**src/rtl/codec_pulse_sync.sv**
```systemverilog
// Resynchronizes an asynchronous event level into the iclk domain and emits
// one-cycle pulses on the selected edge, masked for a while after reset.
module codec_pulse_sync #(
   parameter int unsigned pLENGTH = 3,
   parameter int unsigned pEDGE   = 0
) (
   input  logic iclk,
   input  logic ireset,
   input  logic iclkena,
   input  logic sin,
   output logic sout,
   output logic olevel,
   output logic obusy
);

   localparam int unsigned CNT_W = $clog2(pLENGTH + 2);

   (* ASYNC_REG = "TRUE" *) logic [pLENGTH-1:0] sync;
   logic             prev;
   logic [CNT_W-1:0] cnt;
   logic             busy;
   logic             edge_c;

   // Metastability-hardening chain; only sync[0] samples the async input.
   always_ff @(posedge iclk) begin
      if (ireset) begin
         sync <= '0;
      end else if (iclkena) begin
         sync <= {sync[pLENGTH-2:0], sin};
      end
   end

   always_ff @(posedge iclk) begin
      if (ireset) begin
         prev <= 1'b0;
      end else if (iclkena) begin
         prev <= sync[pLENGTH-1];
      end
   end

   // busy mirrors (cnt != 0) but is kept as its own flop so obusy is registered.
   always_ff @(posedge iclk) begin
      if (ireset) begin
         cnt  <= CNT_W'(pLENGTH + 1);
         busy <= 1'b1;
      end else if (iclkena) begin
         if (cnt != '0) begin
            cnt <= cnt - CNT_W'(1);
         end
         busy <= (cnt > CNT_W'(1));
      end
   end

   always_comb begin
      edge_c = 1'b0;
      if (pEDGE == 0) begin
         edge_c = sync[pLENGTH-1] & ~prev;
      end else if (pEDGE == 1) begin
         edge_c = ~sync[pLENGTH-1] & prev;
      end else begin
         edge_c = sync[pLENGTH-1] ^ prev;
      end
   end

   always_ff @(posedge iclk) begin
      if (ireset) begin
         sout <= 1'b0;
      end else if (iclkena) begin
         sout <= edge_c & ~busy;
      end
   end

   assign olevel = sync[pLENGTH-1];
   assign obusy  = busy;

endmodule

```
**config.mk**
```make
export PLATFORM = ihp-sg13g2
export DESIGN_NAME = codec_pulse_sync
export DESIGN_NICKNAME = d
export VERILOG_FILES = /design/src/rtl/codec_pulse_sync.sv
export SDC_FILE = /design/constraint.sdc
export NUM_CORES = 1
export LEC_CHECK = 0
export BUFFER_PORTS_ARGS = -buffer_cell sg13g2_buf_2
export CORE_AREA = 20 20 83 86
export CTS_CLUSTER_SIZE = 7
export DETAILED_ROUTE_END_ITERATION = 7
export DIE_AREA = 0 0 103 106
export SYNTH_ARGS = -nofsm -noshare
export SYNTH_HDL_FRONTEND = slang
export SYNTH_SLANG_ARGS = --single-unit
```
**constraint.sdc**
```tcl
create_clock -name iclk -period 0.9 [get_ports iclk]
set_clock_uncertainty 0.2 [all_clocks]
set_input_delay 0.045 -clock iclk [delete_from_list [all_inputs] [get_ports iclk]]
set_output_delay 0.045 -clock iclk [all_outputs]
set_load 0.01 [all_outputs]
```
==> metrics.txt, run 1 <==
vias per cell=4.89; GRT Total Usage=0.0160; Peak VDD IR=~3300 µV; post-cts sizing count=0; cell accounting for the most synthesized area=dfrbpq_1; Util after Layout=0.243; arrival time worst endpoint=690 ps; ys flop type=dfrbpq_1; Tightest Pin Transition=101 ps; average wire per cell in the routed design=16.3 µm; max_cap viols=0; largest net degree at the start of global routing=9; synthesized flop and latch total=9; Slew headroom=0.960; Final #Nets=67; IO buf count=6; H-tree levels=1; Clock transition at path regs=50 ps; Hold Path Class=in -> reg; Vias=303; initial antenna violation count=0; post-route minimum period=856 ps; endpoints failing setup=0; GPL Wtd Cong=~0.47; Std-Cell Rows=16; Synth top area share=0.596; dpl hpwl=804 µm; crit-path max FO=5; P per Cell Area=846 nW/µm²; Die Footprint=10900 µm²; Pre-antenna DRT Iters=2; worst hold slack=-55.2 ps; Int Power=~0.66 mW; Mean Syn Cell Area=18.5 µm²; first-pass GRT wire length=1.83 mm; vias in the first global route=341; Synth Instances=40; Post-Syn Area=740 µm²; Synth top cells by count=dfrbpq_1, nand2b_1, a21oi_1; CTS tree=done; Pins Over Slew Limit=0; final instance area=916 µm²; layout cell share with drive strength beyond 1=0.161; post-synthesis sequential area ratio=0.596; Comb pwr share=0.072; status=complete, but fails checks; Sink Count=9; Net Sw Frac=0.155; TAP cells=0; area of placed instances=851 µm²; Iter 0 DRT Violations=17; Routed Antenna Nets=0; clock insertion delay at the later pin of the skew report=160 ps; leakage=181 nW; largest cells by area after synthesis=dfrbpq_1, nand2b_1, a21oi_1, nand3b_1, nand2_1; crit end category=flop; final std cells w/o fill=62; Initial Util=0.196; max-fanout violation count=0; cts hold-fix bufs=2; IO Count=7; kind of critical path=in -> reg; Clock Tree Root=buf_2; final-report hold violation count=4; Worst Path Required=between 700 and 800 ps; # fillers=266; chip width=103 µm; drt total wl=1.01 mm; GRT overflow=0; RSZ-0062 raised after global routing=no; power share of the clock group=0.199; FF/Latch Area=441 µm²; core area=3770 µm²; Yosys Warn Count=1; multi-input logic area=between 200 and 300 µm²; setup_tns=0 ps; Setup Buffers After CTS=0; fmax=1170 MHz; Layout area overhead=23.8%; placed instance count=56; CTS Buf Count=3; DRC viols=0; failing checks=hold timing; clk buf depth=2; Die Ht=106 µm; period utilization=0.951; post-synthesis cell type count=10; Antenna Diode Count=0; Reg power frac=0.729; Critical Path Source Type=input pin; NetSw=0.120 mW
-- stage by stage --
step,power [mW],worst slack [ps]
final,0.775,43.7
after global placement,0.621,123
after floorplan,0.608,128
after global routing,0.813,16.7
after CTS,0.783,39.2
after detailed placement,0.624,117
-- sequential cells by signal, summed over array words and instances (netlist names) --
| name | flops |
|---|---|
| obusy | 1 |
| prev | 1 |
| sync | 3 |
| cnt | 3 |
| sout | 1 |
-- path summary, 6_finish.rpt --
| path | startpoint | end | slack, ps | cells after the start |
|---|---|---|---|---|
| worst max-delay path | ireset | prev$_SDFFE_PP0P_ | 40 | 4 |
| worst min-delay path | iclkena | obusy$_SDFFE_PP1P_ | -60 | 3 |
| worst max register to register | sync[2]$_SDFFE_PP0P_ | sout$_SDFFE_PP0P_ | 100 | 3 |
| worst min register to register | sync[0]$_SDFFE_PP0P_ | sync[1]$_SDFFE_PP0P_ | 100 | 2 |
-- logic make-up after synthesis --
kind of cell / synth area share
other: 0.00980
and+or+nand+nor: 0.240
buffers and inverters: 0.0319
AOI/OAI and AO/OA: 0.123
DFF: 0.596
-- cells in the final DEF (no fill, tap or decap), types with 2 or more instances in the layout --
cell,synthesis,final
a21oi_1,7,7
buf_1,0,3
buf_2,0,9
dfrbpq_1,9,9
dlygate4sd3_1,0,2
nand2_1,5,5
nand2b_1,9,9
nand3b_1,3,3
o21ai_1,3,3
tiehi,1,9
-- power by group through the flow --
stage          logic (mW)  clock network [mW]  registers, mW
6_report           0.0558               0.154          0.565
5_1_grt            0.0636               0.184          0.565
4_1_cts            0.0561               0.163          0.564
3_5_place_dp       0.0507                   0          0.573
3_3_place_gp       0.0489                   0          0.572
2_1_floorplan      0.0363                   0          0.572
-- worst max-delay path: stages --
cell and delay [ps]:
dlygate4sd3_1 360, buf_2 90, buf_1 120, a21oi_1 80
-- cell type report --
type,count,area share
Timing Repair Buffer,11,0.119
Sequential cell,9,0.481
Tie cell,9,0.0713
Clock buffer,3,0.0297
Multi-Input combinational cell,29,0.293
Clock inverter,1,0.00594
-- routing by layer --
metal | part of all wire | GRT usage | vias up | wire, µm
Metal5 | 0 | 0 | - | 0
Metal4 | 0 | 0 | 0 | 0
Metal3 | 0.57 | 0.0326 | 0 | 579
Metal2 | 0.43 | 0.0308 | 128 | 429
Metal1 | - | - | 175 | -
No activity file was read; power rests on OpenSTA's default activity.
==> run 2, diff against run 1 <==
SETUP_SLACK_MARGIN = 0.15   (was not set)
==> metrics.txt, run 2 (synthesis results as in run 1) <==
WHS Endpoint=cnt[0]$_SDFFE_PP0P_ (was obusy$_SDFFE_PP1P_); RSZ-0062 raised after global routing=yes (was no); Util after Layout=0.250 (was 0.243); R2R depth=3 (unchanged); post-route minimum period=773 ps (was 856 ps); crit path launch=cnt[0]$_SDFFE_PP0P_ (was ireset); most frequent cells in the layout=nand2b_1, buf_2, tiehi (was nand2b_1, buf_2, dfrbpq_1, tiehi, a21oi_1); status=complete, but fails checks (unchanged); kind of critical path=reg -> reg (was in -> reg); Initial Util=0.196 (unchanged); Sink Count=9 (unchanged); CP peak stage delay=200 ps (was 360 ps); initial antenna violation count=0 (unchanged); Critical Path Source Type=flop (was input pin); arrival time worst endpoint=610 ps (was 690 ps); cts hold-fix bufs=1 (was 2); fmax=1290 MHz (was 1170 MHz); Layout area overhead=27.2% (was 23.8%); critical path, cell by cell=nor2b_2 -> nand3b_1 -> a21oi_1 (was dlygate4sd3_1 -> buf_2 -> buf_1 -> a21oi_1); layout cell share with drive strength beyond 1=0.254 (was 0.161); Pins Over Slew Limit=0 (unchanged); crit path buf inv count=0 (was 3); origin of the critical flop-to-flop path=cnt[0]$_SDFFE_PP0P_ (was sync[2]$_SDFFE_PP0P_); GRT Total Usage=0.0147 (was 0.0160); TAP cells=0 (unchanged); endpoints failing setup=0 (unchanged); max_cap viols=0 (unchanged); worst hold slack=-170 ps (was -55.2 ps); H-tree levels=1 (unchanged); Power, Total=0.782 mW (was 0.775 mW); GRT overflow=0 (unchanged); Slew headroom=0.958 (was 0.960); Crit path max-delay family=flip-flops (was buffers and inverters); Antenna Diode Count=0 (unchanged); GPL Wtd Cong=0.473 (about the same); P per Cell Area=830 nW/µm² (was 846 nW/µm²); CTS tree=done (unchanged); Std-Cell Rows=16 (unchanged); Iter 0 DRT Violations=16 (was 17); worst slack at placement=116 ps (was 117 ps); FF/Latch Area=448 µm² (was 441 µm²); period utilization=0.858 (was 0.951); average wire per cell in the routed design=17.7 µm (was 16.3 µm); # fillers=265 (was 266); final setup margin=127 ps (was 43.7 ps); Worst Path Required=730 ps (about the same); Clock transition at path regs=60 ps (was 50 ps); Reg-to-Reg End=cnt[1]$_SDFFE_PP0P_ (was sout$_SDFFE_PP0P_); first-pass GRT wire length=1.71 mm (was 1.83 mm); multi-input logic area=272 µm² (was 269 µm²); CTS Buf Count=3 (unchanged); Pre-antenna DRT Iters=2 (unchanged); vias per cell=5.06 (was 4.89); crit end category=flop (unchanged); max-fanout violation count=0 (unchanged); failing checks=hold timing (unchanged); setup_tns=0 ps (unchanged); clk buf depth=2 (unchanged); IO Count=7 (unchanged); Vias=319 (was 303); largest net degree at the start of global routing=8 (was 9); reg2reg setup slack=130 ps (was 100 ps); Tightest Pin Transition=106 ps (was 101 ps); Largest regs=cnt x3, sync x3 (unchanged); Die Ht=106 µm (unchanged); drt total wl=1.12 mm (was 1.01 mm); Hold Path Class=in -> reg (unchanged); Hold Path Cell Cnt=2 (was 3); Die Footprint=10900 µm² (unchanged); Clock Tree Root=buf_2 (unchanged); Final #Nets=68 (was 67); vias in the first global route=329 (was 341); Peak VDD IR=3870 µV (was 3270 µV); crit-path max FO=3 (was 5); Worst Hold Launch=ireset (was iclkena); Routed Antenna Nets=0 (unchanged); DRC viols=0 (unchanged); slowest cell on the critical path=dfrbpq_2 (was dlygate4sd3_1); dpl hpwl=832 µm (was 804 µm); leakage=180 nW (was 181 nW); core area=3770 µm² (unchanged); IO buf count=6 (unchanged); final-report hold violation count=9 (was 4); chip width=103 µm (unchanged); clock insertion delay at the later pin of the skew report=160 ps (about the same)
==> run 2: cell count changes in the layout (fill, tap and decap cells not counted) <==
| cell | change |
|---|---|
| dlygate4sd3_1 | -1 |
| dfrbpq_1 | -4 |
| nor2b_1 | -1 |
| dfrbpq_2 | +4 |
| nor2b_2 | +1 |
| buf_1 | +1 |
| buf_8 | +1 |
==> run 2: worst max-delay path by stage <==
stage / depth (start not counted) / to / slack, ps
after floorplan: 3 / sout$_SDFFE_PP0P_ / 150
after global placement: 3 / sout$_SDFFE_PP0P_ / 140
after detailed placement: 3 / sout$_SDFFE_PP0P_ / 120
after CTS: 3 / sout$_SDFFE_PP0P_ / 120
after global routing: 3 / sout$_SDFFE_PP0P_ / 80
final: 3 / cnt[1]$_SDFFE_PP0P_ / 130
==> run 2: metrics by stage <==
step	std cells	hold WS, ps	area, µm²
2_1_floorplan	48	-102	800
3_3_place_gp	56	-4.40	853
3_5_place_dp	56	-0.204	853
4_1_cts	63	-175	924
5_1_grt	63	-170	942
6_report	63	-170	942
==> run 2: worst reg2reg max path, stage delays in order, from the launching register on <==
cell,delay (ps)
dfrbpq_2,200
nor2b_2,60
nand3b_1,100
a21oi_1,90
==> run 2: final cells by class <==
type                    instances  share of cell area
clock inverters                 1             0.00578
clock buffers                   3              0.0289
tie cells                       9              0.0694
multi-input cells              29               0.289
repair buffers                 12               0.131
flip-flops and latches          9               0.476
==> run 2: routing by layer <==
| layer | global-route usage | routed length, µm | vias to the layer above |
|---|---|---|---|
| Metal2 | 0.0257 | 514 | 142 |
| Metal5 | 0 | 0 | - |
| Metal4 | 0 | 0 | 0 |
| Metal1 | - | - | 177 |
| Metal3 | 0.0319 | 602 | 0 |
==> run 2: what timing repair did <==
| action | in CTS | in global routing |
|---|---|---|
| endpoints found under the setup margin | 3 | 8 |
| pin swaps | 1 | 1 |
| setup buffers | 2 | 0 |
| gates resized for setup | 2 | 3 |
| hold endpoints to repair | 9 | 9 |
==> run 2: power breakdown <==
group	total, mW	internal [mW]	switching [mW]
Sequential	0.568	0.558	0.00988
Combinational	0.0579	0.0311	0.0268
Clock	0.156	0.0695	0.0859
==> run 3, diff against run 2 <==
ABC_AREA = 1   (was not set)
==> metrics.txt, run 3 <==
status=complete, but fails checks (unchanged); failing checks=hold timing (unchanged); Synth top cells by count=dfrbpq_1, a21oi_1, nand2_1 (was dfrbpq_1, nand2b_1, a21oi_1); dpl hpwl=825 µm (was 832 µm); Critical Path Source Type=flop (unchanged); worst slack at placement=143 ps (was 116 ps); chip width=103 µm (unchanged); endpoints failing setup=0 (unchanged); largest cells by area after synthesis=dfrbpq_1, a21oi_1, o21ai_1, nand2_1, inv_1 (was dfrbpq_1, nand2b_1, a21oi_1, nand3b_1, nand2_1); Compound-Gate Fraction of Synth Area=0.187 (was 0.123); power share of the clock group=0.198 (was 0.199); Routed Antenna Nets=0 (unchanged); placed instance count=55 (was 56); clock insertion delay at the later pin of the skew report=160 ps (about the same); Post-Syn Area=700 µm² (was 740 µm²); kind of critical path=reg -> reg (unchanged); H-tree levels=1 (unchanged); initial antenna violation count=0 (unchanged); largest family of logic cells by synthesized area=compound AO/OA/AOI/OAI gates (was simple AND/OR/NAND/NOR gates); final setup margin=153 ps (was 127 ps); Iter 0 DRT Violations=26 (was 16); arrival time worst endpoint=580 ps (was 610 ps); Yosys Warn Count=1 (unchanged); ys flop type=dfrbpq_1 (unchanged); GRT overflow=0 (unchanged); leakage=180 nW (about the same); post-synthesis simple-gate area fraction=0.124 (was 0.240); TAP cells=0 (unchanged); largest net degree at the start of global routing=9 (was 8); Comb pwr share=0.078 (was 0.074); Die Footprint=10900 µm² (unchanged); Util after Layout=0.237 (was 0.250); Worst Path Required=740 ps (was 730 ps); drt total wl=1.10 mm (was 1.12 mm); Layout area overhead=27.5% (was 27.2%); cell accounting for the most synthesized area=dfrbpq_1 (unchanged); Pins Over Slew Limit=0 (unchanged); NetSw=0.136 mW (was 0.123 mW); Sink Count=9 (unchanged); Mean Syn Cell Area=17.1 µm² (was 18.5 µm²); average wire per cell in the routed design=18.3 µm (was 17.7 µm); Clock Tree Root=buf_2 (unchanged); multiplexer share of the synthesized area=0 (unchanged); post-synthesis sequential area ratio=0.630 (was 0.596); RSZ-0062 raised after global routing=yes (unchanged); vias per cell=4.83 (was 5.06); Initial Util=0.186 (was 0.196); Synth top area share=0.630 (was 0.596); max_cap viols=0 (unchanged); most used standard cell by instance count after synthesis=dfrbpq_1; Vias=290 (was 319); Std-Cell Rows=16 (unchanged); Int Power=0.663 mW (was 0.659 mW); GPL Wtd Cong=0.481 (was 0.473); CTS tree=done (unchanged); Net Sw Frac=0.171 (was 0.157); Slew headroom=0.955 (was 0.958); Synth Instances=41 (was 40); Pre-antenna DRT Iters=3 (was 2); first-pass GRT wire length=1.86 mm (was 1.71 mm); crit end category=flop (unchanged); crit-path max FO=3 (unchanged); final-report hold violation count=9 (unchanged); Largest regs=cnt x3, sync x3 (unchanged); fmax=1340 MHz (was 1290 MHz); CTS Buf Count=3 (unchanged); max-fanout violation count=0 (unchanged); core area=3770 µm² (unchanged); layout cell share with drive strength beyond 1=0.383 (was 0.254); # fillers=279 (was 265); GRT Total Usage=0.0168 (was 0.0147); most frequent cells in the layout=buf_2, tiehi, inv_1 (was nand2b_1, buf_2, tiehi); Die Ht=106 µm (unchanged); Peak VDD IR=5450 µV (was 3870 µV); synthesized flop and latch total=9 (unchanged); P per Cell Area=895 nW/µm² (was 830 nW/µm²); vias in the first global route=324 (was 329); FF/Latch Area=450 µm² (was 448 µm²); Antenna Diode Count=0 (unchanged); post-synthesis cell type count=11 (was 10); Reg power frac=0.725 (was 0.727); IO Count=7 (unchanged); Clock transition at path regs=50 ps (was 60 ps); DRC viols=0 (unchanged); Tightest Pin Transition=114 ps (was 106 ps); multi-input logic area=249 µm² (was 272 µm²); worst hold slack=-149 ps (was -170 ps); setup_tns=0 ps (unchanged); Hold Path Class=in -> reg (unchanged); period utilization=0.830 (was 0.858); XOR/XNOR share of the synthesized area=0 (unchanged); IO buf count=6 (unchanged); reg2reg setup slack=150 ps (was 130 ps); post-route minimum period=747 ps (was 773 ps); final std cells w/o fill=60 (was 63); Final #Nets=65 (was 68); clk buf depth=2 (unchanged)
## run 3: cell count changes in the layout (fill, tap and decap cells not counted), sizes merged
cell / change
nor2: +3
inv: +6
nand2b: -8
nand2: +1
o21ai: +2
buf: -4
a21oi: +1
nand3b: -3
nor2b: -1
a21o: +1
dlygate4sd3: -1
## run 3: layout make-up
class	instances	share of cell area
clock buffer	3	0.0305
inverter	6	0.0386
timing repair buffer	7	0.0691
sequential	9	0.504
tie	9	0.0732
clock inverter	1	0.00610
multi-input combinational	25	0.278
## run 3: routing by layer
metal | GRT usage | wire, µm
Metal2 | 0.0326 | 554
Metal5 | 0 | 0
Metal4 | 0 | 10
Metal3 | 0.0339 | 536
## run 3: power by group through the flow
stage	Clock, mW	Sequential (mW)	Combinational, mW
4_1_cts	0.168	0.574	0.0565
6_report	0.158	0.579	0.0620
3_5_place_dp	0	0.579	0.0536
3_3_place_gp	0	0.579	0.0523
2_1_floorplan	0	0.579	0.0328
5_1_grt	0.187	0.579	0.0720
## run 3: final timing paths
kind                           to                  from  depth (start not counted)
max           cnt[1]$_SDFFE_PP0P_   cnt[1]$_SDFFE_PP0P_                          4
min             sout$_SDFFE_PP0P_                ireset                          2
max reg2reg   cnt[1]$_SDFFE_PP0P_   cnt[1]$_SDFFE_PP0P_                          4
min reg2reg  sync[0]$_SDFFE_PP0P_  sync[0]$_SDFFE_PP0P_                          2
## run 3: logic make-up (layout without fill, tap and decap cells)
logic type / count (synthesis) / after routing
buf+inv: 6 / 17
simple gates: 11 / 11
other cells: 1 / 9
compound gates: 14 / 14
flops: 9 / 9
## run 3: metrics by stage
step / cell area, µm² / total power, mW
finish: 893 / 0.799
global route: 893 / 0.839
CTS: 864 / 0.799
detailed placement: 813 / 0.633
global placement: 813 / 0.631
floorplan: 758 / 0.612
## run 3: repair_timing
item / in CTS / in global routing
resized for setup: 4 / 8
setup endpoints to repair: 3 / 8
pin swaps: 0 / 1
setup buffers: 1 / 0
hold endpoints to repair: 9 / 8
## run 3: critical path: stages, from the launching register on
cell,delay (ps)
dfrbpq_2,210
nor2_2,40
nor2b_2,50
nand2_1,70
a21oi_2,60
